--- src/rtl/tx_msg_sequencer.sv ---
// Buffered multi-word feeder for the UART transmitter; inter-word GAP state enabled by `TXSEQ_GAP_EN.
// Latency: start sampled at edge N -> TxData after edge N+1 -> XMitGo high after edge N+2.
// Backpressure: each word waits for TxEmpty to fall (accepted) and rise (finished) before the next load.
module tx_msg_sequencer #(
  parameter int DATA_W     = 8,
  parameter int DEPTH      = 16,
  parameter int ADDR_W     = 4,
  parameter int GAP_CYCLES = 4
) (
  input  logic              clk,
  input  logic              rst,
  input  logic              wr_en,
  input  logic [ADDR_W-1:0] wr_addr,
  input  logic [DATA_W-1:0] wr_data,
  input  logic [ADDR_W:0]   msg_len,
  input  logic              start,
  input  logic              repeat_mode,
  input  logic              abort,
  input  logic              TxEmpty,
  output logic [DATA_W-1:0] TxData,
  output logic              XMitGo,
  output logic              busy,
  output logic              done,
  output logic [2:0]        OutState
);

  typedef enum logic [2:0] {
    IDLE       = 3'd0,
    LOAD       = 3'd1,
    GO         = 3'd2,
    WAIT_ACK   = 3'd3,
    WAIT_EMPTY = 3'd4,
    GAP        = 3'd5
  } state_t;

  localparam logic [ADDR_W:0] DEPTH_LEN = (ADDR_W+1)'(DEPTH);

`ifdef TXSEQ_GAP_EN
  localparam state_t AFTER_WORD = GAP;
  logic [7:0] gapCnt;
`else
  localparam state_t AFTER_WORD = LOAD;
`endif

  logic [DATA_W-1:0] msgBuf [DEPTH];
  state_t            state;
  logic [ADDR_W-1:0] wordIdx;
  logic [ADDR_W-1:0] lastIdx;
  logic              rpt;
  logic [ADDR_W:0]   clampLen;
  logic              lastWord;

  // Buffer is deliberately left out of reset so a message survives a reset.
  always_ff @(posedge clk) begin
    if (wr_en) msgBuf[wr_addr] <= wr_data;
  end

  assign clampLen = (msg_len > DEPTH_LEN) ? DEPTH_LEN : msg_len;
  assign lastWord = (wordIdx == lastIdx);

  // Outputs are registered images of the state being left, hence one clock behind state.
  always_ff @(posedge clk or negedge rst) begin
    if (!rst) begin
      state    <= IDLE;
      wordIdx  <= '0;
      lastIdx  <= '0;
      rpt      <= 1'b0;
      TxData   <= '0;
      XMitGo   <= 1'b0;
      busy     <= 1'b0;
      done     <= 1'b0;
      OutState <= '0;
`ifdef TXSEQ_GAP_EN
      gapCnt   <= '0;
`endif
    end else begin
      OutState <= state;
      busy     <= (state != IDLE);
      XMitGo   <= 1'b0;
      done     <= 1'b0;
      if (abort && (state != IDLE)) begin
        state <= IDLE;
      end else begin
        case (state)
          IDLE: begin
            if (start && (msg_len != '0)) begin
              state   <= LOAD;
              wordIdx <= '0;
              lastIdx <= ADDR_W'(clampLen - 1'b1);
              rpt     <= repeat_mode;
            end
          end
          LOAD: begin
            TxData <= msgBuf[wordIdx];
            state  <= GO;
          end
          GO: begin
            XMitGo <= 1'b1;
            state  <= WAIT_ACK;
          end
          WAIT_ACK: begin
            if (!TxEmpty) state <= WAIT_EMPTY;
          end
          WAIT_EMPTY: begin
            if (TxEmpty) begin
              if (lastWord) begin
                done    <= 1'b1;
                wordIdx <= '0;
              end else begin
                wordIdx <= wordIdx + 1'b1;
              end
              if (lastWord && !rpt) begin
                state <= IDLE;
              end else begin
                state <= AFTER_WORD;
`ifdef TXSEQ_GAP_EN
                gapCnt <= 8'(GAP_CYCLES);
`endif
              end
            end
          end
`ifdef TXSEQ_GAP_EN
          GAP: begin
            if (gapCnt == 8'd1) state <= LOAD;
            else gapCnt <= gapCnt - 1'b1;
          end
`endif
          default: state <= IDLE;
        endcase
      end
    end
  end

endmodule
--- config.mk ---
export PLATFORM = asap7
export DESIGN_NAME = tx_msg_sequencer
export DESIGN_NICKNAME = d
export VERILOG_FILES = /design/src/rtl/tx_msg_sequencer.sv
export SDC_FILE = /design/constraint.sdc
export NUM_CORES = 1
export LEC_CHECK = 0
export BUFFER_PORTS_ARGS = -buffer_cell BUFx2_ASAP7_75t_R
export CORE_ASPECT_RATIO = 1.5
export CORE_MARGIN = 2.5
export CORE_UTILIZATION = 23
export CORNER = WC
export DETAILED_ROUTE_END_ITERATION = 10
export PLACE_DENSITY = 0.5
export SYNTH_ARGS = -nofsm -noshare
export SYNTH_HDL_FRONTEND = slang
export SYNTH_SLANG_ARGS = --single-unit
--- constraint.sdc ---
# times in ps, capacitances in fF
create_clock -name clk -period 535 [get_ports clk]
set_clock_uncertainty 10 [all_clocks]
set_input_delay 53.5 -clock clk [delete_from_list [all_inputs] [get_ports clk]]
set_output_delay 53.5 -clock clk [all_outputs]
set_load 3 [all_outputs]
-- Word level (Yosys, flattened, before mapping)
Memories as Yosys holds them, arrays and structs flattened. A register that Yosys moved wholly into a read port is not among the register bits.
Cells that the tools add are included.
- reduce and logical (&&, ||, !) cells: 13
- add/sub/neg operators: 2
- muxes and demuxes: 19
- $mul: 0
- bitwise operators: 1
- shift operators: 0
- divide/modulo/power cells: 0
- equality and inequality tests: 10
- order comparisons: 1
- operators by type and width (operator ; count):
    $mux W4 ; 4
    $pmux W3 S5 ; 1
    $mux W3 ; 4
    $mux W1 ; 9
    $ne A3 B3 Y1 const B ; 3
    $pmux W4 S2 ; 1
    $eq A3 B2 Y1 const B ; 2
    $reduce_and A3 Y1 ; 2
    $gt A5 B5 Y1 const B ; 1
    $reduce_bool A5 Y1 ; 1
    $add A4 B1 Y4 const B ; 1
    $eq A4 B4 Y1 ; 1
    $ne A2 B2 Y1 const B ; 2
    $reduce_and A4 Y1 ; 1
    $sub A4 B1 Y4 const B ; 1
    $eq A3 B1 Y1 const B ; 1
    $eq A3 B3 Y1 const B ; 1
    $logic_and A1 B1 Y1 ; 3
    $logic_not A3 Y1 ; 1
    $reduce_bool A3 Y1 ; 1
    $logic_not A1 Y1 ; 2
    $reduce_and A2 Y1 ; 1
    $reduce_bool A2 Y1 ; 1
    $not A1 Y1 ; 1
- register bits after elaboration: 18
- output and inout bits: 14
- memories kept: 1
- word-level logic and storage cells: 55
- RAM bits: 128
- bits of input ports: 24
- bits in latches: 0
- bits in read-only memories: 0
- memory list (memory ; words ; bits a word ; read ports ; clocked after memory_dff ; wr ports ; RTL line ; RTL):
    msgBuf ; 16 ; 8 ; 1 ; 1 ; 1 ; 45 ; logic [DATA_W-1:0] msgBuf [DEPTH];

-- Longest topological paths before layout
Gate-level depths: netlist (run 1).
- word-level depth: 6
- mapped depth: 8
- gate-level depth less buffers: 5

-- Least setup slack after synthesis (run 1)
Ideal clock, no wire load.
- path type: register to register
- start point: register wordIdx[0]
- end point: register wordIdx[3]
- buffers on the path: 2
- required time: 491.1 ps
- data arrival time: 361.3 ps
- library setup time: 33.9 ps
- cell stages (with the launch flop): 7
- clock period less this slack: 405.1 ps
- slack: 129.9 ps
- path through: DFFASRHQNx1 BUFx6f BUFx3 OR5x1 NOR2x1 AND3x1 AO21x2
- longest elaborated chain between the ends: 4
- elaborated cells on any way between the ends: 5
- classes of those cells: 1 x add/sub; 1 x eq/ne; 3 x mux
- ends and longest elaborated chain (what ; RTL line ; RTL):
    start, declared ; 47 ; logic [ADDR_W-1:0] wordIdx;
    start signal, assigned ; 110 ; wordIdx <= wordIdx + 1'b1;
    $add A4 B1 Y4 or $eq A4 B4 Y1 (tied branches) ; 110, 59 ;
    $mux W4 (*) ; 106 ; if (lastWord) begin
    $mux W4 (*) ; 105 ; if (TxEmpty) begin
    $pmux W4 S2 (*) ; 84 ; case (state)
Every way passes the cells marked *; elsewhere a longest branch is shown, timed or not. The select of a mux whose other input is x is not followed.
A chain may end at the register's enable or synchronous reset.

==> results of run 1 <==
-- registers in the layout, indices dropped and copies added, names as in the netlist --
register and flops:
lastIdx 4, OutState 3, wordIdx 4, state 3, msgBuf 128, busy 1, TxData 8, rpt 1
XMitGo 1, done 1
-- cell usage in the layout, fill, tap and decap left out, types with 34 or more instances in the layout --
cell      count
NOR2x1       61
DFFHQNx1    128
OA21x2       72
NAND2x1      98
AND2x2       58
AO21x1      111
BUFx2        64
AND3x1       34
INVx1        40
-- Yosys cell counts, types with 3 or more instances --
master       instances
DFFHQNx1           128
AOI22x1             24
OA21x2              72
BUFx4f               4
AO21x1             111
XNOR2x2              3
NOR2x1              61
BUFx3               22
BUFx2               25
AOI21x1              4
NAND2x1             98
BUFx6f               8
AND2x2              58
OR3x1               18
INVx1               40
INVx2                5
OR3x2                8
AND3x1              34
DFFASRHQNx1         26
OR5x1                3
OA211x2             17
AND4x1               6
-- timing repair --
item,4_1_cts,5_1_grt
endpoints found under the setup margin,0,0
hold buffers,13,0
hold endpoints to repair,34,0
-- area by class of cell --
type / instances / area [sq um] / share of cell area [%]
Sequential cell: 154 / 47.2 / 39.0
Tie cell: 26 / 1.14 / 0.940
Clock inverter: 4 / 0.365 / 0.301
Clock buffer: 27 / 7.95 / 6.57
Tap cell: 192 / 5.60 / 4.63
Timing Repair Buffer: 67 / 5.18 / 4.28
Multi-Input combinational cell: 536 / 51.5 / 42.6
Inverter: 46 / 2.11 / 1.75
-- power by group --
| group | switching, W | leakage (nW) | internal (W) |
|---|---|---|---|
| Combinational | 0.000126 | 695 | 0.000161 |
| Sequential | 0.0000489 | 469 | 0.000372 |
| Clock | 0.000118 | 179 | 0.000254 |
| Total | 0.000293 | 1340 | 0.000787 |
-- cells by family after synthesis --
| kind of cell | Yosys count |
|---|---|
| AO/OA/AOI/OAI | 233 |
| XOR/XNOR | 6 |
| other | 1 |
| flip-flops | 154 |
| buffers and inverters | 106 |
| AND/OR/NAND/NOR | 296 |
| adder cells (fa/ha/maj) | 1 |
-- worst paths after layout --
| check | from | endpoint | cells past startpoint |
|---|---|---|---|
| worst min register to register | lastIdx[3]$_DFFE_PN0P_ | lastIdx[3]$_DFFE_PN0P_ | 1 |
| max in group asynchronous | rst | TxData[6]$_DFFE_PN0P_ | 3 |
| worst min-delay path | rst | lastIdx[1]$_DFFE_PN0P_ | 3 |
| min in group clk | wr_data[2] | msgBuf[3][2]$_DFFE_PP_ | 2 |
| worst max register to register | wordIdx[0]$_DFFE_PN0P_ | TxData[7]$_DFFE_PN0P_ | 6 |
| worst max-delay path | wordIdx[0]$_DFFE_PN0P_ | TxData[7]$_DFFE_PN0P_ | 6 |
-- through the flow --
step	util (%)	power [W]	hold slack [ps]	std cells	worst slack (ps)
after floorplan	-	0.000666	15.3	822	130
after global placement	24.6	0.000716	73.4	1008	97.1
after detailed placement	24.6	0.000716	73.9	1008	93.7
after CTS	26.7	0.00109	1.88	1052	85.6
after global routing	26.7	0.00111	1.43	1052	69.6
final	26.7	0.00108	2.65	1052	77.3
-- layer usage --
metal / track usage (%) / routed length (um) / up-vias / part of all wire (%)
M2: 9.06 / 1020 / 3857 / 40
M3: 9.57 / 1340 / 203 / 53
M4: 1.10 / 123 / 32 / 4.8
M5: 1.48 / 66 / 0 / 2.6
M6: 0 / 0 / 0 / 0
M1: - / - / 2742 / -
M7: 0 / 0 / - / 0
-- tightest hold or removal path, delay by kind of cell --
family                 cells  cell delay (ps)
buffers and inverters      3              122
==> impl_metrics.py, run 1 <==
metrics = {
    "outcome": {
        "status": "completed",
    },
    "logic_synthesis": {
        "synthSimpleGateAreaFrac_pct": 25.1,
        "synth_cells": 797,
        "synth_top_cell_area_share_pct": 35.1,
        "yosysTopAreaCell": "DFFHQNx1",
        "synth_compound_area_share_pct": 22.3,
        "synth_area_leaders": "DFFHQNx1, DFFASRHQNx1, AO21x1, NAND2x1, OA21x2",
        "yosysUniqueCellTypes": 41,
        "ys_ff_latch": 154,
        "synth_comb_area_leader": "simple AND/OR/NAND/NOR gates",
        "synth_ff_type": "DFFHQNx1",
        "synthXorXnorAreaFrac_pct": 0.919,
        "syn_avg_cell_area_sq_um": 0.133,
        "synthAdderAreaFrac_pct": 0.123,
        "yosysWarnings": 1,
        "ys_seq_area_share_pct": 44.4,
        "async_reset_ff_share_pct": 16.9,
        "syn_area_sq_um": 106,
    },
    "critical_path": {
        "cp_cell_sequence": "BUFx6f > AND2x2 > AO21x1 > AOI22x1 > AND3x1 > OR3x2",
        "crit_path_top_delay_cell": "DFFASRHQNx1",
        "cp-end-kind": "flip-flop",
        "crit_fanout": 35,
        "worst_ep_required_time_ps": 602,
        "worst_setup_path_start_kind": "flip-flop",
        "cpPeakStageDelay_ps": 132,
        "worstPathArrival_ps": 524,
        "criticalPathCategory": "reg2reg",
        "r2r_slack_ps": 77,
        "path_buf_inv": 1,
        "critical-path-top-delay-family": "simple AND/OR/NAND/NOR gates",
    },
    "clocking": {
        "cts.sinks": 154,
        "cts_buffers": 17,
        "postCtsSetupBuffers": 0,
        "cts-root-buf": "BUFx8",
        "htree_num_levels": 4,
        "clk_pin_slew_ps": 20,
        "clockBufferDepth": 2,
        "insertion_delay_ps": 118,
        "cts_resized": 0,
        "cts_tree": "built",
    },
    "sta": {
        "setup_violations": 0,
        "fmaxAchievable_mhz": 2180,
        "slew-limit-headroom_pct": 19.8,
        "worstMarginPinSlew_ps": 257,
        "hold_violations": 0,
        "fin_tns_setup_ps": 0,
        "rsz0062_at_grt": "no",
        "fin_crit_sh_pct": 85.6,
        "finalMaxSlewViolations": 0,
        "min_period_ps": 458,
    },
    "global_routing": {
        "grt_pass1_vias": 6231,
        "grt_usage_pct": 4.40,
        "grt_pass1_wl_um": 3780,
        "grt_max_degree": 40,
        "grt-ovfl-total": 0,
    },
    "route": {
        "wl_per_cell_um": 2.42,
        "viasPerCell": 6.50,
        "drtPass1Iterations": 4,
        "first_iter_violations": 141,
        "drc_errors": 0,
        "routed_wl_um": 2540,
        "ant_nets": 0,
        "vias": 6834,
    },
    "place": {
        "place_hpwl_um": 1830,
        "globalplace.congestion": 0.559,
        "placed_area_sq_um": 112,
        "portBuffers": 37,
    },
    "min_path": {
        "hp-class": "in2async",
    },
    "pwr": {
        "powerDensity_nw_per_um2": 8930,
        "peakVddDrop_mv": 2.33,
        "p_leak_nw": 1340,
    },
    "run": {
        "drv_cap": 0,
    },
    "die": {
        "die_x_um": 22.6,
        "top_level_ports": 38,
        "core-area_sq_um": 453,
        "start_util_pct": 23.5,
        "die_y_um": 31.3,
        "die_area_sq_um": 707,
        "fp-row-count": 96,
    },
    "cells_and_area": {
        "layout-drive-gt1-share_pct": 31.6,
        "num_antenna_cells": 0,
        "nets": 872,
        "final_area_sq_um": 121,
        "fillers": 1985,
        "area_delta_synth_final_pct": 13.8,
    },
}
(Power assumes the default switching activity.)
==> run 2: changes to the inputs <==
--- a/config.mk
+++ b/config.mk
@@ -11,7 +11,7 @@
 export CORE_UTILIZATION = 23
 export CORNER = WC
 export DETAILED_ROUTE_END_ITERATION = 10
-export PLACE_DENSITY = 0.5
+export PLACE_DENSITY_LB_ADDON = 0.15
 export SYNTH_ARGS = -nofsm -noshare
 export SYNTH_HDL_FRONTEND = slang
 export SYNTH_SLANG_ARGS = --single-unit
==> impl_metrics.py, run 2 (synthesis results as in run 1) <==
metrics = {
    "cells_and_area": {
        "final_util_pct": 26.4,
        "fillers": 2061,
        "final_common_cell": "DFFHQNx1",
        "nets": 867,
        "reg.largest.list": "msgBuf x128, TxData x8",
        "final_area_sq_um": 120,
        "top_register": "msgBuf",
        "layout-drive-gt1-share_pct": 31.3,
        "area_delta_synth_final_pct": 12.7,
        "largest_register_ffs": 128,
        "layout_common_cells": "DFFHQNx1, AO21x1, NAND2x1",
        "num_antenna_cells": 0,
    },
    "critical_path": {
        "crit_fanout": 52,
        "criticalPathCategory": "reg2reg",
        "worstPathArrival_ps": 529,
        "reg2reg_depth": 6,
        "cp-end-kind": "flip-flop",
        "worst_ep_required_time_ps": 604,
        "worst_setup_path_start_kind": "flip-flop",
    },
    "die": {
        "top_level_ports": 38,
        "fp-row-count": 96,
        "die_y_um": 31.3,
        "die_x_um": 22.6,
        "die_area_sq_um": 707,
        "core-area_sq_um": 453,
        "start_util_pct": 23.5,
    },
    "global_routing": {
        "grt-ovfl-total": 0,
        "grt_usage_pct": 4.69,
        "grt_pass1_vias": 6374,
        "grt_pass1_wl_um": 3970,
        "grt_max_degree": 53,
    },
    "clocking": {
        "cts-root-buf": "BUFx8",
        "insertion_delay_ps": 118,
        "clockBufferDepth": 2,
        "cts.sinks": 154,
        "clk_pin_slew_ps": 19,
        "htree_num_levels": 4,
        "cts_tree": "built",
        "cts_buffers": 17,
    },
    "sta": {
        "fin_tns_setup_ps": 0,
        "min_period_ps": 460,
        "worstMarginPinSlew_ps": 252,
        "finalMaxSlewViolations": 0,
        "slew-limit-headroom_pct": 21.3,
        "hold_ws_ps": 4.64,
        "setup_violations": 0,
        "fmaxAchievable_mhz": 2170,
        "rsz0062_at_grt": "no",
        "hold_violations": 0,
        "fin_crit_sh_pct": 86.0,
    },
    "route": {
        "viasPerCell": 6.53,
        "drtPass1Iterations": 3,
        "routed_wl_um": 2720,
        "drc_errors": 0,
        "ant_nets": 0,
        "drt-m2-wl_um": 1080,
        "vias": 6840,
        "wl_per_cell_um": 2.60,
        "wl_m3_um": 1470,
        "first_iter_violations": 86,
        "wl_m4_um": 113,
    },
    "place": {
        "globalplace.congestion": 0.539,
        "place_hpwl_um": 1910,
        "placed_area_sq_um": 111,
        "portBuffers": 37,
    },
    "pwr": {
        "power.total_w": 0.00105,
        "p_leak_nw": 1310,
        "powerDensity_nw_per_um2": 8790,
        "peakVddDrop_mv": 2.80,
    },
    "min_path": {
        "hp-class": "in2reg",
        "whs_path_depth": 4,
    },
    "run": {
        "drv_cap": 0,
    },
    "outcome": {
        "status": "completed",
    },
}
run 2: layout make-up:
class	instances	area (sq um)	area share [%]
Tie cell	26	1.14	0.949
Inverter	46	2.11	1.76
Clock buffer	26	7.19	6.00
Timing Repair Buffer	62	4.59	3.83
Clock inverter	6	0.539	0.450
Sequential cell	154	47.2	39.4
Multi-Input combinational cell	536	51.5	43.0
Tap cell	192	5.60	4.67
run 2: path summary, 6_finish.rpt:
check / startpoint / to / slack [ps]
max: wordIdx[0]$_DFFE_PN0P_ / TxData[4]$_DFFE_PN0P_ / 75
max reg2reg: wordIdx[0]$_DFFE_PN0P_ / TxData[4]$_DFFE_PN0P_ / 75
min reg2reg: lastIdx[3]$_DFFE_PN0P_ / lastIdx[3]$_DFFE_PN0P_ / 80
min: msg_len[2] / lastIdx[2]$_DFFE_PN0P_ / 5
max in group asynchronous: rst / TxData[1]$_DFFE_PN0P_ / 449
min in group asynchronous: rst / lastIdx[2]$_DFFE_PN0P_ / 8
run 2: what timing repair did:
action	CTS	global route
hold buffers	10	0
setup buffers	0	0
resized for setup	0	0
hold endpoints to repair	32	0
run 2: through the flow:
| step | setup WS, ps | instances |
|---|---|---|
| 6_report | 74.9 | 1048 |
| 5_1_grt | 61.9 | 1048 |
| 4_1_cts | 84.5 | 1048 |
| 3_5_place_dp | 89.5 | 1006 |
| 3_3_place_gp | 90.8 | 1006 |
| 2_1_floorplan | 130 | 822 |
run 2: report_power, final:
part	switching, W	leakage, nW	internal (W)
Combinational	0.000123	679	0.000158
Sequential	0.0000502	469	0.000372
Clock	0.000121	164	0.000228
Total	0.000294	1310	0.000759
run 2: per-layer routing:
layer / vias up / part of all wire [%] / GRT usage [%]
M1: 2734 / - / -
M6: 0 / 0 / 0
M2: 3899 / 40 / 9.44
M5: 0 / 2.0 / 1.31
M7: - / 0 / 0
M3: 176 / 54 / 10.6
M4: 31 / 4.2 / 1.22
run 2: critical path: stages, from the launching register on:
cell and delay, ps:
DFFASRHQNx1 109, BUFx5 83, AND2x2 56, AO21x1 41, AOI22x1 27, AND3x1 48, OR3x2 30
